Note: the PDK is modified. The flow below ran on ASAP7 with modified .lib files, in which the cells' delays, pin capacitances and power were randomly rescaled. The results are therefore not those of the original ASAP7. The other PDK files (.lef, .gds, wire RC) are unchanged.

**src/rtl/seq_pkg.sv**
```systemverilog
// Shared defaults for the step-sequence buffer, its FSM and benches.
package seq_pkg;

    localparam int SEQ_WIDTH = 8;     // bits per stored step code
    localparam int SEQ_DEPTH = 16;    // buffer entries (power of two)
    localparam int SEQ_DWELL = 1000;  // clock cycles per playback step

    // Occupancy counter width: must represent 0..depth inclusive.
    function automatic int cnt_bits(input int depth);
        return $clog2(depth) + 1;
    endfunction

endpackage

```
**src/rtl/seq_buffer_dwell_timer.sv**
```systemverilog
// Dwell timer: free-running step counter that emits a one-cycle pulse every
// DWELL enabled cycles. Dropping timer_enable restarts the dwell period.
module dwell_timer #(
    parameter int DWELL = 1000
) (
    input  logic clk,
    input  logic reset,
    input  logic timer_enable,
    output logic timer
);

    localparam int CW = $clog2(DWELL);
    localparam logic [CW-1:0] LAST = CW'(DWELL - 1);

    logic [CW-1:0] cnt;

    // Count enabled cycles; pulse and wrap on the DWELL-th one.
    always_ff @(posedge clk or posedge reset) begin
        if (reset) begin
            cnt   <= '0;
            timer <= 1'b0;
        end else if (!timer_enable) begin
            cnt   <= '0;
            timer <= 1'b0;
        end else if (cnt == LAST) begin
            cnt   <= '0;
            timer <= 1'b1;
        end else begin
            cnt   <= cnt + CW'(1);
            timer <= 1'b0;
        end
    end

endmodule

```
**src/rtl/seq_buffer.sv**
```systemverilog
// Step-sequence FIFO with registered read port plus a dwell timer that paces
// playback. Optional sticky overflow/underflow flags are built when
// SEQ_BUFFER_ERR_FLAGS_EN is defined.
module seq_buffer
    import seq_pkg::*;
#(
    parameter int WIDTH = SEQ_WIDTH,
    parameter int DEPTH = SEQ_DEPTH,
    parameter int DWELL = SEQ_DWELL
) (
    input  logic                     clk,
    input  logic                     reset,
    input  logic                     write_enable,
    input  logic                     read_enable,
    input  logic                     timer_enable,
    input  logic [WIDTH-1:0]         data_in,
    output logic [WIDTH-1:0]         data_out,
    output logic                     empty,
    output logic                     full,
    output logic                     timer,
    output logic [cnt_bits(DEPTH)-1:0] count
`ifdef SEQ_BUFFER_ERR_FLAGS_EN
    ,
    output logic                     overflow,
    output logic                     underflow
`endif
);

    localparam int PW = $clog2(DEPTH);
    localparam int CW = cnt_bits(DEPTH);

    logic [WIDTH-1:0] mem [DEPTH];
    logic [PW-1:0]    wptr, rptr;
    logic             push, pop;

    // A pop frees a slot on the same edge, so a full buffer still accepts a
    // write when it is also being read.
    assign push  = write_enable && (!full || read_enable);
    assign pop   = read_enable && !empty;
    assign empty = (count == '0);
    assign full  = (count == CW'(DEPTH));

    // Pointer, occupancy and registered read data.
    always_ff @(posedge clk or posedge reset) begin
        if (reset) begin
            wptr     <= '0;
            rptr     <= '0;
            count    <= '0;
            data_out <= '0;
        end else begin
            if (push) wptr <= wptr + PW'(1);
            if (pop) begin
                rptr     <= rptr + PW'(1);
                data_out <= mem[rptr];
            end
            case ({push, pop})
                2'b10:   count <= count + CW'(1);
                2'b01:   count <= count - CW'(1);
                default: count <= count;
            endcase
        end
    end

    // Storage is left uninitialised; occupancy alone defines validity.
    always_ff @(posedge clk) begin
        if (push) mem[wptr] <= data_in;
    end

`ifdef SEQ_BUFFER_ERR_FLAGS_EN
    // Sticky error flags: dropped push and ignored pop.
    always_ff @(posedge clk or posedge reset) begin
        if (reset) begin
            overflow  <= 1'b0;
            underflow <= 1'b0;
        end else begin
            if (write_enable && full && !read_enable) overflow <= 1'b1;
            if (read_enable && empty)                 underflow <= 1'b1;
        end
    end
`endif

    dwell_timer #(.DWELL(DWELL)) u_dwell (
        .clk          (clk),
        .reset        (reset),
        .timer_enable (timer_enable),
        .timer        (timer)
    );

endmodule

```
**config.mk**
```make
export PLATFORM = asap7
export DESIGN_NAME = seq_buffer
export DESIGN_NICKNAME = d
export VERILOG_FILES = /design/src/rtl/seq_pkg.sv /design/src/rtl/seq_buffer_dwell_timer.sv /design/src/rtl/seq_buffer.sv
export SDC_FILE = /design/constraint.sdc
export NUM_CORES = 1
export LEC_CHECK = 0
export BC_NLDM_LIB_FILES = /design/modified/asap7sc7p5t_AO_RVT_FF_nldm_211120.lib /design/modified/asap7sc7p5t_INVBUF_RVT_FF_nldm_220122.lib /design/modified/asap7sc7p5t_OA_RVT_FF_nldm_211120.lib /design/modified/asap7sc7p5t_SIMPLE_RVT_FF_nldm_211120.lib /design/modified/asap7sc7p5t_SEQ_RVT_FF_nldm_220123.lib
export BUFFER_PORTS_ARGS = -buffer_cell BUFx2_ASAP7_75t_R
export CORE_UTILIZATION = 50
export CORNER = BC
export CTS_CLUSTER_SIZE = 20
export DETAILED_ROUTE_END_ITERATION = 10
export GPL_ROUTABILITY_DRIVEN = 0
export PLACE_DENSITY_LB_ADDON = 0.12
export SETUP_SLACK_MARGIN = 20.0
export SLEW_MARGIN = 15
export SYNTH_ARGS = -nofsm -noshare
export SYNTH_HDL_FRONTEND = slang
export SYNTH_SLANG_ARGS = --single-unit
```
**constraint.sdc**
```tcl
# times in ps, capacitances in fF
create_clock -name clk -period 420 [get_ports clk]
set_input_delay 42 -clock clk [delete_from_list [all_inputs] [get_ports clk]]
set_output_delay 42 -clock clk [all_outputs]
set_load 2 [all_outputs]
```
**asap7_excerpts/config.mk**
```make
# Some lines of asap7/config.mk
# The design's config.mk overrides what is set with ?=.
export DONT_USE_CELLS          = *x1p*_ASAP7* *xp*_ASAP7*
export DONT_USE_CELLS          += SDF* ICG*
export PLACE_DENSITY ?= 0.60
export MIN_ROUTING_LAYER       ?= M2
export MIN_CLK_ROUTING_LAYER   ?= M4
export MAX_ROUTING_LAYER       ?= M7
```
**asap7_excerpts/tech.lef**
```lef
# Some lines of asap7/lef/asap7_tech_1x_201209.lef
LAYER M1
  TYPE ROUTING ;
  DIRECTION VERTICAL ;
  PITCH 0.036 ;
  WIDTH 0.018 ;
END M1
LAYER M2
  TYPE ROUTING ;
  DIRECTION HORIZONTAL ;
  WIDTH 0.018 ;
  PITCH 0.045 0.036 ;
END M2
LAYER M3
  TYPE ROUTING ;
  DIRECTION VERTICAL ;
  PITCH 0.036 ;
  WIDTH 0.018 ;
END M3
LAYER M4
  TYPE ROUTING ;
  DIRECTION HORIZONTAL ;
  PITCH 0.048 ;
  WIDTH 0.024 ;
END M4
LAYER M5
  TYPE ROUTING ;
  DIRECTION VERTICAL ;
  PITCH 0.048 ;
  WIDTH 0.024 ;
END M5
LAYER M6
  TYPE ROUTING ;
  DIRECTION HORIZONTAL ;
  PITCH 0.064 ;
  WIDTH 0.032 ;
END M6
LAYER M7
  TYPE ROUTING ;
  DIRECTION VERTICAL ;
  PITCH 0.064 ;
  WIDTH 0.032 ;
  TYPE ROUTING ;
  DIRECTION VERTICAL ;
END M7
# Some lines of asap7/lef/asap7sc7p5t_28_R_1x_220121a.lef
SITE asap7sc7p5t
  CLASS CORE ;
  SIZE 0.054 BY 0.270 ;
END asap7sc7p5t
```
**asap7_excerpts/setRC.tcl**
```tcl
# Some lines of asap7/setRC.tcl
# Resistance in kohm and capacitance in fF, per um of wire. Final timing uses extracted values instead.
set_layer_rc -layer M2 -resistance 4.62311E-02 -capacitance 1.84542E-01
set_layer_rc -layer M3 -resistance 3.63251E-02 -capacitance 1.53955E-01
set_layer_rc -layer M4 -resistance 2.03083E-02 -capacitance 1.89434E-01
set_layer_rc -layer M5 -resistance 1.93005E-02 -capacitance 1.71593E-01
set_layer_rc -layer M6 -resistance 1.18619E-02 -capacitance 1.76146E-01
set_layer_rc -layer M7 -resistance 1.25311E-02 -capacitance 1.47030E-01
set_wire_rc -signal -resistance 3.23151E-02 -capacitance 1.73323E-01
set_wire_rc -clock -resistance 5.13971E-02 -capacitance 1.44549E-01
```
**asap7_excerpts/modified/cells.lib**
```liberty
/* Modified .lib (not the original ASAP7 values) */
/* An excerpt, not the whole library; the values are the modified ones that the flow read. It holds,
   for a selection of cell families, the type with the most total area after synthesis of the first
   run. Some cells of the worst setup path after layout of the first run are included. Some of that
   path's arcs have their delay table, with only the index points near the path's slews and loads.
   Of an arc's conditions, only those that set its delay on the path are kept. The other tables are
   samples, cut to their first index points. All files have the units and conditions of the first.
   Everything else is left out. */
/* /design/modified/asap7sc7p5t_AO_RVT_FF_nldm_211120.lib (modified) */
library (asap7sc7p5t_AO_RVT_FF_nldm_211120) {
  delay_model : table_lookup;
  capacitive_load_unit (1,ff);
  leakage_power_unit : "1pW";
  time_unit : "1ps";
  voltage_unit : "1V";
  nom_voltage : 0.77;
  lu_table_template (delay_template_7x7_x1) {
    variable_1 : input_net_transition;
    variable_2 : total_output_net_capacitance;
  }
  power_lut_template (power_template_7x7_x1) {
    variable_1 : input_transition_time;
    variable_2 : total_output_net_capacitance;
  }
  cell (AO21x1_ASAP7_75t_R) {
    area : 0.08748;
    leakage_power () {
      value : 127.944;
    }
    pin (Y) {
      direction : output;
      function : "(A1 * A2) + (B)";
      internal_power () {
        related_pin : "B";
        when : "(!A1 * !A2)";
        rise_power (power_template_7x7_x1) {
          index_1 ("5, 10");
          index_2 ("0.72, 1.44, 2.88");
          values ( \
            "0.122072, 0.127815, 0.132795", \
            "0.11621, 0.120936, 0.126091" \
          );
        }
      }
    }
    pin (A1) {
      direction : input;
      capacitance : 0.638608;
    }
    pin (A2) {
      direction : input;
      capacitance : 0.653198;
    }
    pin (B) {
      direction : input;
      capacitance : 0.653497;
    }
  }
  cell (AO32x1_ASAP7_75t_R) {
    area : 0.11664;
    pin (Y) {
      direction : output;
      function : "(A1 * A2 * A3) + (B1 * B2)";
      timing () {
        related_pin : "A3";
        timing_sense : positive_unate;
        timing_type : combinational;
        when : "(A1 * A2 * B1 * !B2)";
        cell_fall (delay_template_7x7_x1) {
          index_1 ("20, 40");
          index_2 ("0.72, 1.44");
          values ( \
            "40.6326, 44.595", \
            "47.3171, 51.3013" \
          );
        }
      }
    }
    pin (A1) {
      direction : input;
      capacitance : 0.572611;
    }
    pin (A2) {
      direction : input;
      capacitance : 0.483829;
    }
    pin (A3) {
      direction : input;
      capacitance : 0.532971;
    }
    pin (B1) {
      direction : input;
      capacitance : 0.500486;
    }
    pin (B2) {
      direction : input;
      capacitance : 0.456382;
    }
  }
}
/* /design/modified/asap7sc7p5t_INVBUF_RVT_FF_nldm_220122.lib (modified) */
library (asap7sc7p5t_INVBUF_RVT_FF_nldm_211120) {
  lu_table_template (delay_template_7x7_x1) {
    variable_1 : input_net_transition;
    variable_2 : total_output_net_capacitance;
  }
  cell (BUFx2_ASAP7_75t_R) {
    area : 0.0729;
    leakage_power () {
      value : 120.03;
    }
    pin (Y) {
      direction : output;
      function : "A";
      timing () {
        related_pin : "A";
        timing_sense : positive_unate;
        timing_type : combinational;
        cell_rise (delay_template_7x7_x1) {
          index_1 ("5, 10");
          index_2 ("1.44, 2.88");
          values ( \
            "21.6878, 25.5964", \
            "24.2937, 28.1924" \
          );
        }
      }
    }
    pin (A) {
      direction : input;
      capacitance : 0.646287;
    }
  }
  cell (INVx1_ASAP7_75t_R) {
    area : 0.04374;
    leakage_power () {
      value : 40.4441;
    }
    pin (Y) {
      direction : output;
      function : "!A";
      timing () {
        related_pin : "A";
        timing_sense : negative_unate;
        timing_type : combinational;
        cell_fall (delay_template_7x7_x1) {
          index_1 ("10, 20, 40, 80");
          index_2 ("1.44, 2.88, 5.76");
          values ( \
            "8.17481, 11.7108, 18.5138", \
            "10.465, 14.7897, 21.8867", \
            "13.4072, 19.2551, 28.0674", \
            "17.0207, 24.7416, 36.6957" \
          );
        }
      }
    }
    pin (A) {
      direction : input;
      capacitance : 0.970877;
    }
  }
}
/* /design/modified/asap7sc7p5t_OA_RVT_FF_nldm_211120.lib (modified) */
library (asap7sc7p5t_OA_RVT_FF_nldm_211120) {
  lu_table_template (delay_template_7x7_x1) {
    variable_1 : input_net_transition;
    variable_2 : total_output_net_capacitance;
  }
  cell (OA21x2_ASAP7_75t_R) {
    area : 0.10206;
    leakage_power () {
      value : 99.4501;
    }
    pin (Y) {
      direction : output;
      function : "(A1 * B) + (A2 * B)";
      timing () {
        related_pin : "A1";
        timing_sense : positive_unate;
        timing_type : combinational;
        cell_rise (delay_template_7x7_x1) {
          index_1 ("5, 10, 20");
          index_2 ("1.44, 2.88, 5.76");
          values ( \
            "15.1489, 17.6, 21.7984", \
            "16.5644, 19.0161, 23.2113", \
            "19.2783, 21.7047, 25.8914" \
          );
        }
      }
    }
    pin (A1) {
      direction : input;
      capacitance : 0.748212;
    }
    pin (A2) {
      direction : input;
      capacitance : 0.784673;
    }
    pin (B) {
      direction : input;
      capacitance : 0.769948;
    }
  }
}
/* /design/modified/asap7sc7p5t_SIMPLE_RVT_FF_nldm_211120.lib (modified) */
library (asap7sc7p5t_SIMPLE_RVT_FF_nldm_250407) {
  lu_table_template (delay_template_7x7) {
    variable_1 : input_net_transition;
    variable_2 : total_output_net_capacitance;
  }
  power_lut_template (power_template_7x7) {
    variable_1 : input_transition_time;
    variable_2 : total_output_net_capacitance;
  }
  cell (AND2x2_ASAP7_75t_R) {
    area : 0.08748;
    cell_leakage_power : 74.0255;
    leakage_power () {
      value : 74.0255;
    }
    pin (Y) {
      direction : output;
      function : "(A * B)";
    }
    pin (A) {
      direction : input;
      capacitance : 0.605114;
    }
    pin (B) {
      direction : input;
      capacitance : 0.617402;
    }
  }
  cell (AND5x1_ASAP7_75t_R) {
    area : 0.11664;
    pin (Y) {
      direction : output;
      function : "(A * B * C * D * E)";
      timing () {
        related_pin : "B";
        timing_sense : positive_unate;
        timing_type : combinational;
        cell_rise (delay_template_7x7) {
          index_1 ("20, 40, 80");
          index_2 ("5.76, 11.52, 23.04");
          values ( \
            "57.8176, 79.0104, 119.558", \
            "62.6845, 83.9664, 124.528", \
            "69.3684, 91.0179, 131.801" \
          );
        }
      }
    }
    pin (A) {
      direction : input;
      capacitance : 0.605386;
    }
    pin (B) {
      direction : input;
      capacitance : 0.557512;
    }
    pin (C) {
      direction : input;
      capacitance : 0.556;
    }
    pin (D) {
      direction : input;
      capacitance : 0.555655;
    }
    pin (E) {
      direction : input;
      capacitance : 0.599633;
    }
  }
  cell (FAx1_ASAP7_75t_R) {
    area : 0.20412;
    cell_leakage_power : 161.427;
    leakage_power () {
      value : 161.427;
    }
    pin (CON) {
      direction : output;
      function : "(!A * !B) + (!A * !CI) + (!B * !CI)";
      timing () {
        related_pin : "CI";
        timing_sense : negative_unate;
        timing_type : combinational;
        when : "(!A * B)";
        cell_rise (delay_template_7x7) {
          index_1 ("20, 40");
          index_2 ("1.44, 2.88");
          values ( \
            "29.5268, 39.832", \
            "37.4863, 48.4044" \
          );
        }
      }
    }
    pin (SN) {
      direction : output;
      function : "(A * B * !CI) + (A * !B * CI) + (!A * B * CI) + (!A * !B * !CI)";
    }
    pin (A) {
      direction : input;
      capacitance : 1.94112;
    }
    pin (B) {
      direction : input;
      capacitance : 2.12988;
    }
    pin (CI) {
      direction : input;
      capacitance : 1.56873;
    }
  }
  cell (NAND2x1_ASAP7_75t_R) {
    area : 0.08748;
    cell_leakage_power : 93.4692;
    leakage_power () {
      value : 93.4692;
    }
    pin (Y) {
      direction : output;
      function : "(!A) + (!B)";
      timing () {
        related_pin : "A";
        timing_sense : negative_unate;
        timing_type : combinational;
        cell_rise (delay_template_7x7) {
          index_1 ("5, 10");
          index_2 ("0.72, 1.44, 2.88");
          values ( \
            "8.76308, 11.0256, 15.4237", \
            "10.6152, 12.8913, 17.3193" \
          );
        }
      }
    }
    pin (A) {
      direction : input;
      capacitance : 1.19767;
    }
    pin (B) {
      direction : input;
      capacitance : 1.19941;
    }
  }
  cell (NOR2x1_ASAP7_75t_R) {
    area : 0.08748;
    cell_leakage_power : 59.6348;
    leakage_power () {
      value : 59.6348;
    }
    pin (Y) {
      direction : output;
      function : "(!A * !B)";
      timing () {
        related_pin : "A";
        timing_sense : negative_unate;
        timing_type : combinational;
        cell_fall (delay_template_7x7) {
          index_1 ("40, 80");
          index_2 ("0.72, 1.44, 2.88");
          values ( \
            "17.1884, 20.9159, 27.0898", \
            "22.3968, 27.1855, 35.3367" \
          );
        }
      }
      internal_power () {
        related_pin : "B";
        rise_power (power_template_7x7) {
          index_1 ("5, 10");
          index_2 ("0.72, 1.44");
          values ( \
            "0.885821, 0.906292", \
            "0.863061, 0.880037" \
          );
        }
      }
    }
    pin (A) {
      direction : input;
      capacitance : 1.37269;
    }
    pin (B) {
      direction : input;
      capacitance : 1.39128;
    }
  }
  cell (OR3x1_ASAP7_75t_R) {
    area : 0.08748;
    cell_leakage_power : 65.526;
    leakage_power () {
      value : 65.526;
    }
    pin (Y) {
      direction : output;
      function : "(A) + (B) + (C)";
      timing () {
        related_pin : "C";
        timing_sense : positive_unate;
        timing_type : combinational;
        cell_rise (delay_template_7x7) {
          index_1 ("40, 80, 160");
          index_2 ("2.88, 5.76, 11.52");
          values ( \
            "27.9382, 36.9761, 54.739", \
            "32.5041, 41.4792, 59.2707", \
            "37.8593, 46.8005, 64.5384" \
          );
        }
      }
    }
    pin (A) {
      direction : input;
      capacitance : 0.804045;
    }
    pin (B) {
      direction : input;
      capacitance : 0.75422;
    }
    pin (C) {
      direction : input;
      capacitance : 0.79491;
    }
  }
  cell (TIEHIx1_ASAP7_75t_R) {
    area : 0.04374;
    cell_leakage_power : 0.78701;
    leakage_power () {
      value : 0.78701;
    }
    pin (H) {
      direction : output;
      function : "1";
    }
  }
  cell (XNOR2x2_ASAP7_75t_R) {
    area : 0.16038;
    cell_leakage_power : 162.083;
    leakage_power () {
      value : 162.083;
    }
    pin (Y) {
      direction : output;
      function : "(A * B) + (!A * !B)";
      timing () {
        related_pin : "B";
        timing_sense : non_unate;
        timing_type : combinational;
        cell_rise (delay_template_7x7) {
          index_1 ("10, 20");
          index_2 ("1.44, 2.88, 5.76");
          values ( \
            "24.5752, 27.1359, 31.7315", \
            "27.552, 30.1111, 34.7102" \
          );
        }
      }
    }
    pin (A) {
      direction : input;
      capacitance : 1.51514;
    }
    pin (B) {
      direction : input;
      capacitance : 1.42008;
    }
  }
}
/* /design/modified/asap7sc7p5t_SEQ_RVT_FF_nldm_220123.lib (modified) */
library (asap7sc7p5t_SEQ_RVT_FF_nldm_220123) {
  lu_table_template (delay_template_7x7) {
    variable_1 : input_net_transition;
    variable_2 : total_output_net_capacitance;
  }
  power_lut_template (passive_power_template_7x1) {
    variable_1 : input_transition_time;
  }
  cell (DFFASRHQNx1_ASAP7_75t_R) {
    area : 0.37908;
    pin (QN) {
      direction : output;
      function : "IQN";
      timing () {
        related_pin : "CLK";
        timing_sense : non_unate;
        timing_type : rising_edge;
        cell_rise (delay_template_7x7) {
          index_1 ("20, 40");
          index_2 ("0.72, 1.44, 2.88");
          values ( \
            "67.1019, 72.876, 82.382", \
            "73.5249, 79.2765, 88.7851" \
          );
        }
      }
    }
    pin (CLK) {
      direction : input;
      capacitance : 0.659129;
    }
    pin (D) {
      direction : input;
      capacitance : 0.816692;
    }
    pin (RESETN) {
      direction : input;
      capacitance : 1.05181;
    }
    pin (SETN) {
      direction : input;
      capacitance : 1.52544;
    }
    ff (IQN,IQNN) {
      clear : "!SETN";
      clocked_on : "CLK";
      next_state : "!D";
      preset : "!RESETN";
    }
  }
  cell (DFFHQNx1_ASAP7_75t_R) {
    area : 0.2916;
    leakage_power () {
      value : 170.289;
    }
    pin (QN) {
      direction : output;
      function : "IQN";
    }
    pin (CLK) {
      direction : input;
      capacitance : 0.683833;
      internal_power () {
        when : "(!D * !QN)";
        fall_power (passive_power_template_7x1) {
          index_1 ("5, 10, 20");
          values ( \
            "0.846728, 0.839893, 0.83381" \
          );
        }
      }
    }
    pin (D) {
      direction : input;
      capacitance : 0.813968;
    }
    ff (IQN,IQNN) {
      clocked_on : "CLK";
      next_state : "!D";
    }
  }
}
```
(results with the modified .lib)
After elaboration in Yosys (flattened, before gate mapping)
Memories as Yosys holds them, arrays and structs flattened. A register that Yosys moved wholly into a read port is not among the register bits.
Index checks and enable logic that the tools add are counted.
- add/subtract/negate cells: 5
- equality and inequality tests: 4
- mux-type cells: 7
- reduce and logical (&&, ||, !) cells: 7
- operators with widths (kind ; number):
    10-bit 2-to-1 mux ; 2
    10-bit by 1-bit adder with 10-bit output, second input constant ; 1
    10-bit == test, second input constant ; 1
    5-bit one-hot mux with 2 select lines ; 1
    4-bit by 1-bit adder with 4-bit output, second input constant ; 2
    5-bit by 1-bit adder with 5-bit output, second input constant ; 1
    5-bit == test, second input constant ; 1
    5-bit zero test ; 1
    5-bit by 1-bit subtractor with 5-bit output, second input constant ; 1
    1-bit 2-to-1 mux ; 4
    2-bit by 1-bit == test with 1-bit output, second input constant ; 1
    2-bit == test, second input constant ; 1
    1-bit logical AND ; 2
    1-bit zero test ; 2
    2-bit nonzero test ; 1
    1-bit logical OR ; 1
- flip-flop bits (word level): 24
- RAM bits: 128
- input bits: 13
- output and inout bits: 16
- logic and storage cells: 29
- memories kept: 1
- memory list (memory ; depth ; bits a word ; read ports ; clocked after memory_dff ; wr ports ; RTL line ; source):
    mem ; 16 ; 8 ; 1 ; 1 ; 1 ; seq_buffer.sv:32 ; logic [WIDTH-1:0] mem [DEPTH];

Longest topological paths before layout
Gate-level depths: netlist of the first run.
- word-level depth: 6
- depth in mapped cells: 9

Hierarchy
A second synthesis of the first run with hierarchy kept.
- cell total of the unflattened synthesis: 829
- area, all modules: 110.516 um2
- by module, submodules not included (module ; instances ; cells each ; area each (um2) ; sequential area each (um2)):
    seq_buffer ; 1 ; 781 ; 102.614 ; 45.285
    dwell_timer ; 1 ; 48 ; 7.902 ; 4.170

Worst setup path after synthesis of the first run
No wires, ideal clock.
- path type: register to register
- start point: reg count[3]
- end point: reg count[3]
- arrival: 360.3 ps
- data required time: 395.8 ps
- setup slack: 35.5 ps
- stages on the path, launching flop included: 10
- path buffers: 0
- period minus slack after synthesis: 384.5 ps
- path through: DFFASRHQNx1 AND5x1 OR3x1 INVx1 FAx1 INVx1 FAx1 NOR2x1 AO32x1 XNOR2x2
- elaborated cells on any way between the ends: 13
- RTL lines (element ; RTL line ; source):
    from (decl) ; seq_buffer.sv:21 ; output logic [cnt_bits(DEPTH)-1:0] count
    from (signal assigned) ; seq_buffer.sv:57 ; 2'b10: count <= count + CW'(1);
    from (signal assigned) ; seq_buffer.sv:58 ; 2'b01: count <= count - CW'(1);
    from (signal assigned) ; seq_buffer.sv:59 ; default: count <= count;
    5-bit zero test (*) ; seq_buffer.sv:40 ; assign empty = (count == '0);
    net empty ; seq_buffer.sv:18 ; output logic empty,
    1-bit zero test (*) ; seq_buffer.sv:39 ; assign pop = read_enable && !empty;
    1-bit logical AND (*) ; seq_buffer.sv:39 ;
    2-bit by 1-bit == test with 1-bit output / 2-bit == test (equally long branches) ; seq_buffer.sv:56 ; case ({push, pop})
    5-bit one-hot mux with 2 select lines / 2-bit nonzero test (equally long branches) ; -- ;
Mark *: on every way through the listed nets, which the timed path passes. The rest lies on a longest branch.
A chain may end at the register's enable or synchronous reset.

Worst setup path in the final report of the first run
- start point: reg count[0]
- end point: reg count[3]
- cells in the longest elaborated chain, start to end: 6
- elaborated cells on any way between the ends: 13
- RTL lines (element ; RTL line ; source):
    5-bit == test ; seq_buffer.sv:41 ; assign full = (count == CW'(DEPTH));
    1-bit zero test ; seq_buffer.sv:38 ; assign push = write_enable && (!full || read_enable);
    1-bit logical OR ; seq_buffer.sv:38 ;
    1-bit logical AND ; seq_buffer.sv:38 ;
    2-bit by 1-bit == test with 1-bit output / 2-bit == test (equally long branches) ; seq_buffer.sv:56 ;
    5-bit one-hot mux with 2 select lines / 2-bit nonzero test (equally long branches) ; -- ;
Parallel ways exist; a longest one is shown, timed or not.

The excerpt's cells in the synthesized netlist of the first run
- cells by type (library cell ; number ; area (um2)):
    DFFHQNx1 ; 128 ; 37.325
    AO21x1 ; 152 ; 13.297
    DFFASRHQNx1 ; 32 ; 12.131
    NOR2x1 ; 105 ; 9.185
    AND2x2 ; 66 ; 5.774
    NAND2x1 ; 45 ; 3.937
    OA21x2 ; 23 ; 2.347
    BUFx2 ; 30 ; 2.187
    INVx1 ; 45 ; 1.968
    XNOR2x2 ; 8 ; 1.283
    OR3x1 ; 8 ; 0.700
    FAx1 ; 2 ; 0.408
    AND5x1 ; 1 ; 0.117
    AO32x1 ; 1 ; 0.117
    TIEHIx1 ; 1 ; 0.044
    other types (23) ; 141 ; 17.132
    total ; 788 ; 107.950

Slew, load and delay along the final worst setup path of the first run
Extracted parasitics: loads include the wires, and delays are computed at the effective capacitance, not at the whole load.
- path type: register to register
- launch clock arrival: 117.8 ps
- arcs (library cell ; arc ; edge in and out ; wire delay to the input (ps) ; slew at the input (ps) ; load (fF) ; arc delay (ps)):
    DFFASRHQNx1 ; CLK -> QN ; rise -> rise ; 0.0 ; 24.9 ; 2.45 ; 81.1
    AND5x1 ; B -> Y ; rise -> rise ; 0.1 ; 40.6 ; 4.22 ; 57.0
    OR3x1 ; C -> Y ; rise -> rise ; 0.3 ; 44.0 ; 2.93 ; 28.5
    INVx1 ; A -> Y ; rise -> fall ; 0.1 ; 24.0 ; 4.47 ; 19.7
    FAx1 ; CI -> CON ; fall -> rise ; 0.2 ; 28.3 ; 1.84 ; 35.8
    INVx1 ; A -> Y ; rise -> fall ; 0.1 ; 52.2 ; 2.49 ; 19.1
    FAx1 ; CI -> CON ; fall -> rise ; 0.1 ; 24.8 ; 2.05 ; 35.9
    NOR2x1 ; A -> Y ; rise -> fall ; 0.1 ; 54.2 ; 0.79 ; 19.4
    AO32x1 ; A3 -> Y ; fall -> fall ; 0.1 ; 21.0 ; 1.36 ; 44.4
    XNOR2x2 ; B -> Y ; fall -> rise ; 0.1 ; 19.8 ; 1.15 ; 26.9
- arrival: 487.0 ps
- data required time: 516.2 ps
- setup slack: 29.2 ps

(results with the modified .lib)
==> results.md, run 1 <==
- Status: complete, no violations
- Max Slew Vio Count: 0
- Cell Chain, Critical Path: AND5x1 > OR3x1 > INVx1 > FAx1 > INVx1 > FAx1 > NOR2x1 > AO32x1 > XNOR2x2
- IO Pins: 29
- CP max FO: 4
- Top Metal Used: M5
- CP arrival: 487 ps
- Largest cells by area after synthesis: DFFHQNx1 (35%), AO21x1 (12%), DFFASRHQNx1 (11%)
- Initial Utilization: 50.6%
- Worst Slack Setup Final: 29.2 ps
- Reg area: 49.5 um2
- Detailed Route Iter0 Violations: 158
- HP Class: input port to register
- DIE AREA: 279 um2
- Crit. End Element: register
- Yosys reg bits: 160
- Top cell type's share of synthesized area: 34.6%
- Top cell type by total area after synthesis: DFFHQNx1
- FP Rows: 54
- Crit path launch type: register
- WHS Path Cells: 4
- Core Area: 213 um2
- CTS tree: done
- Diode count: 0
- Number of global-route vias before repair: 6448
- Final Instance Count excl. Fillers: 984
- Post-DP HPWL: 1410 um
- Hold slack: 3.30 ps
- Syn Std Cell Area: 108 um2
- Final WL: 2180 um
- Maxcap violations: 0
- Port bufs: 28
- Setup violators final: 0
- Max Clock Skew: 9.64 ps
- H-tree depth: 4
- Layout cell share with drive strength beyond 1: 27.9%
- Synth cell types: 38
- Max Freq: 2560 MHz
- CP peak stage delay: 81 ps
- P per Cell Area: 31800 nW/um2
- Die Wd: 16.7 um
- Cells after Synth: 788
- WL M4: 171 um
- CP max stage cell: DFFASRHQNx1
- M3 Wirelength: 1040 um
- Largest net degree at the start of global routing: 36
- Placed Cells: 918
- R2R Path Start: count[0]
- Total GRT Usage: 9.58%
- Area grow syn2layout: 10.5%
- Min Tclk post-route: 391 ps
- Die Ht: 16.7 um
- Root Buffer: BUFx4
- Fillers: 1062
- R2r setup slk: 29 ps
- Max Root-Sink Buffers: 2
- Grt total ovfl: 0
- RSZ-0062 raised after global routing: no
- Hold EP: wptr[3]
- Critical path data required time: 516 ps
- Worst vdd ir: 7.84 mV
- CTS clk-pin slew, worst paths: 25 ps
- Rel. slew slack: 46.4%
- Vias: 7289
- Num CTS Buffers: 17
- Leak: 80.3 nW
- Area of the multi-input gates: 52.3 um2
- Seq/Total Area, Yosys: 45.8%
- Worst-Margin Slew: 171 ps
- Post-route ant nets: 0
- Pre-Repair DR Iteration Count: 3
- Final setup TNS: 0 ps
- Worst Hold Launch: write_enable
- Clock latency at the later pin of the worst-skew pair: 121 ps
- R2R Path End: count[3]
- Wl on M2: 932 um
- Syn Area/Cell: 0.137 um2
- FF-to-FF path depth: 9
- Remaining DRCs: 0
- # nets final: 879
- Synthesis warning total: 1
- Pre-CTS WS: 35.1 ps
- Fin. Hold Viols: 0
- Crit path kind: register to register
- Mean number of vias per cell: 7.41
- Clk sink count: 160
- Tcrit/Tclk final: 93.0%
- Routed len/inst: 2.22 um
- First-pass GRT wire length: 3370 um
-- worst max path at each step --
stage / from / endpoint / cells past startpoint
floorplan: count[3] / count[3] / 9
global placement: count[4] / count[3] / 9
detailed placement: count[4] / count[3] / 9
CTS: count[4] / count[3] / 9
global route: count[0] / count[3] / 9
finish: count[0] / count[3] / 9
-- metrics by stage --
stage	utilization (%)	total power (W)	area [um2]
after global routing	55.9	0.00390	119
after floorplan	-	0.00289	109
after detailed placement	52.2	0.00306	111
final	55.9	0.00380	119
after CTS	55.6	0.00379	119
after global placement	52.2	0.00304	111
-- critical path: cells and delay by family (launching register included) --
family | cells | cell delay, ps
AOI/OAI and AO/OA | 1 | 44
xor gates and xnor gates | 1 | 27
adders and majority gates | 2 | 72
buffers and inverters | 2 | 39
DFF | 1 | 81
and+or+nand+nor | 3 | 105
-- placed cells by master, fill, tap and decap left out, types with 9 or more instances in the layout --
cell / instances
AND2x2: 66
AND2x4: 9
AND3x1: 27
AO21x1: 152
BUFx10: 16
BUFx2: 60
BUFx3: 14
DFFASRHQNx1: 32
DFFHQNx1: 128
INVx1: 45
NAND2x1: 45
NOR2x1: 105
OA211x2: 16
OA21x2: 23
OAI21x1: 9
TIEHIx1: 32
-- state kept, by name, summed over array words and instances (netlist names) --
| name | count |
|---|---|
| count | 5 |
| wptr | 4 |
| u_dwell.cnt | 10 |
| data_out | 8 |
| mem | 128 |
| u_dwell.timer | 1 |
| rptr | 4 |
-- Yosys cell counts --
cell and n:
AND4x2 1, XOR2x2 2, AO32x1 1, AO22x1 8, AND5x1 1, AO21x1 152, BUFx12f 1, OR4x1 4
TIEHIx1 1, BUFx2 30, OR2x2 4, AND2x2 66, BUFx6f 3, AND3x1 27, BUFx3 14, FAx1 2
BUFx4f 1, OAI21x1 9, AOI21x1 3, OR3x1 8, NAND2x1 45, NAND3x1 1, AOI211x1 3, AO221x1 8
OR5x1 1, OA211x2 16, DFFASRHQNx1 32, AOI221x1 8, AND2x4 9, XNOR2x2 8, AO21x2 8, NOR2x1 105
AOI22x1 8, DFFHQNx1 128, OA21x2 23, NAND2x2 1, INVx1 45, XNOR2x1 1
-- cells by family after synthesis --
logic type	count (synthesis)	synth area share (%)
xor gates and xnor gates	11	1.65
and+or+nand+nor	273	22.9
adders and majority gates	2	0.378
AOI/OAI and AO/OA	247	23.5
DFF	160	45.8
other	1	0.0405
buffers and inverters	94	5.74
-- power breakdown --
group | leakage (nW) | switching, W | internal [W] | total, W
logic | 47.8 | 0.000695 | 0.000891 | 0.00159
clock network | 6.56 | 0.000277 | 0.000463 | 0.000740
registers | 25.9 | 0.000239 | 0.00123 | 0.00147
total | 80.3 | 0.00121 | 0.00258 | 0.00380
-- cell type report --
type | count | area share (%)
clock buffers | 23 | 3.85
clock inverters | 8 | 0.514
inverters | 45 | 1.65
multi-input cells | 533 | 43.8
flip-flops and latches | 160 | 41.5
well taps | 108 | 2.64
tie cells | 32 | 1.17
repair buffers | 75 | 4.88
-- metal layers --
metal  track usage, %  up-vias
M1                  -     2761
M2               23.5     4123
M3               18.8      370
M4               2.35       35
M5               2.24        0
M6                  0        0
M7                  0        -
-- repair_timing --
item	CTS	global route
setup endpoints to repair	0	1
hold endpoints to repair	179	9
resized for setup	0	0
hold buffers	28	3
setup buffers	0	2
Power figures use the tool's default switching activity.
==> inputs of run 2 (changes only) <==
- clock period: 420 -> 470 ps (I/O delays scaled with it)
(results with the modified .lib)
==> run 2 against run 1 <==
Net effect: fmax decreased by 1.8%; largest cell class unchanged; clock power decreased by 17%; largest power group unchanged; sequential share of layout area increased by 0.22 points; critical endpoint unchanged; final cell count decreased by 0.20%; highest routed layer unchanged; cell area decreased by 0.53%.
==> results.md, run 2 (synthesis gave the netlist of run 1 again) <==
- Leak: 79.3 nW
- Clock latency at the later pin of the worst-skew pair: 120 ps
- Core Area: 213 um2
- Largest regs: mem: 128 flops, u_dwell.cnt: 10 flops, data_out: 8 flops
- Tcrit/Tclk final: 84.6%
- R2R Path End: count[3]
- Max Freq: 2510 MHz
- Crit path kind: register to register
- Placed Cells: 915
- Top Metal Used: M5
- Min Tclk post-route: 398 ps
- Crit. End Element: register
- DIE AREA: 279 um2
- Post-cts resize count: 0
- Pre-Repair DR Iteration Count: 4
- Max Clock Skew: 7.92 ps
- WHS Path Cells: 4
- R2r setup slk: 72 ps
- Total GRT Usage: 9.56%
- First-pass GRT wire length: 3340 um
- IO Pins: 29
- Root Buffer: BUFx4
- H-tree depth: 4
- Worst vdd ir: 6.24 mV
- Rel. slew slack: 46.8%
- Remaining DRCs: 0
- Post-CTS setup repair buffer count: 0
- Mean number of vias per cell: 7.21
- CP max FO: 5
- CTS tree: done
- Area grow syn2layout: 9.89%
- Layout cell share with drive strength beyond 1: 27.6%
- Hold EP: mem[1][6]
- Worst Slack Setup Final: 72.2 ps
- Maxcap violations: 0
- # nets final: 876
- CP max stage cell: DFFASRHQNx1
- CP arrival: 500 ps
- Vias: 7084
- Wl on M2: 878 um
- Critical path data required time: 572 ps
- CTS clk-pin slew, worst paths: 26 ps
- Worst-Margin Slew: 170 ps
- Setup violators final: 0
- Post-route ant nets: 0
- Crit path launch type: register
- Grt total ovfl: 0
- Die Ht: 16.7 um
- Max Root-Sink Buffers: 2
- Clk sink count: 160
- Final Cell Area: 119 um2
- Number of global-route vias before repair: 6412
- Status: complete, no violations
- Final setup TNS: 0 ps
- RSZ-0062 raised after global routing: no
- Most common cell after layout, fill and taps aside: AO21x1
- Routed len/inst: 2.21 um
- R2R Path Start: count[3]
- M3 Wirelength: 1060 um
- Crit path buf inv count: 2
- Diode count: 0
- FF-to-FF path depth: 9
- WL M4: 200 um
- Die Wd: 16.7 um
- Top reg by flops: mem
- FP Rows: 54
- Fin. Hold Viols: 0
- Cell Chain, Critical Path: AND5x1 > OR3x1 > INVx1 > FAx1 > INVx1 > FAx1 > NOR2x1 > AO32x1 > XNOR2x2
- Top delay family on crit path: simple AND/OR/NAND/NOR gates
- Post-DP HPWL: 1390 um
- Largest net degree at the start of global routing: 51
- Port bufs: 28
- Commonest non-fill, non-tap cells in the layout: AO21x1 (152), DFFHQNx1 (128), NOR2x1 (105), AND2x2 (66), BUFx2 (61)
- DP Area: 111 um2
- Pre-CTS WS: 76.6 ps
- HP Class: input port to register
- Worst Hold Launch: data_in[6]
- Num CTS Buffers: 17
- Initial Utilization: 50.6%
- Max Slew Vio Count: 0
- Detailed Route Iter0 Violations: 132
- Final WL: 2170 um
- P per Cell Area: 28100 nW/um2
- Max reg flops: 128
- Final Instance Count excl. Fillers: 982
- CP peak stage delay: 96 ps
run 2: cell types whose count changed in the layout (fill, tap and decap cells not counted):
cell,previous run,this run
INVx2,2,1
BUFx10,16,17
BUFx6f,4,3
BUFx16f,1,0
INVx5,0,3
BUFx2,60,61
BUFx4,2,1
INVx3,2,1
BUFx24,1,0
INVx6,0,2
BUFx3,14,8
INVx1,45,46
INVx4,4,6
run 2: tightest hold or removal path: cells and delay by family:
family                 cells  cell delay (ps)
AND/OR/NAND/NOR            1               24
AO/OA/AOI/OAI              1                7
buffers and inverters      2               63
run 2: routing by layer:
| layer | GRT usage (%) | vias to the layer above |
|---|---|---|
| M6 | 0 | 0 |
| M3 | 18.8 | 365 |
| M7 | 0 | - |
| M2 | 23.2 | 3928 |
| M5 | 2.36 | 0 |
| M4 | 2.36 | 34 |
| M1 | - | 2757 |
run 2: cell type report:
class,count,area [um2]
fill,1103,94.7
multi-input combinational,533,52.3
sequential,160,49.5
timing repair buffer,72,5.64
clock buffer,18,3.51
tap,108,3.15
inverter,45,1.97
tie,32,1.40
clock inverter,14,1.24
run 2: per-stage QoR:
step,hold slack [ps],total power (W),utilization [%]
after floorplan,43.7,0.00258,-
after global placement,56.8,0.00272,52.1
after detailed placement,56.8,0.00273,52.1
after CTS,0.295,0.00333,55.3
after global routing,1.45,0.00342,55.6
final,1.84,0.00333,55.6
run 2: worst max path at each step:
stage          depth (start not counted)  slack (ps)     start        to
6_report                               9          72  count[3]  count[3]
5_1_grt                                9          61  count[2]  count[3]
4_1_cts                                9          72  count[2]  count[3]
3_5_place_dp                           9          77  count[3]  count[3]
3_3_place_gp                           9          83  count[3]  count[3]
2_1_floorplan                          9          85  count[3]  count[3]
run 2: power by group:
part           total [W]  internal, W  switching (W)
Clock           0.000614     0.000340       0.000275
Sequential       0.00132      0.00110       0.000220
Combinational    0.00140     0.000788       0.000612
Total            0.00333      0.00223        0.00111
run 2: what timing repair did:
item                                    in CTS  in global routing
endpoints found under the setup margin       0                  0
hold buffers                                30                  3
hold endpoints to repair                   156                  7
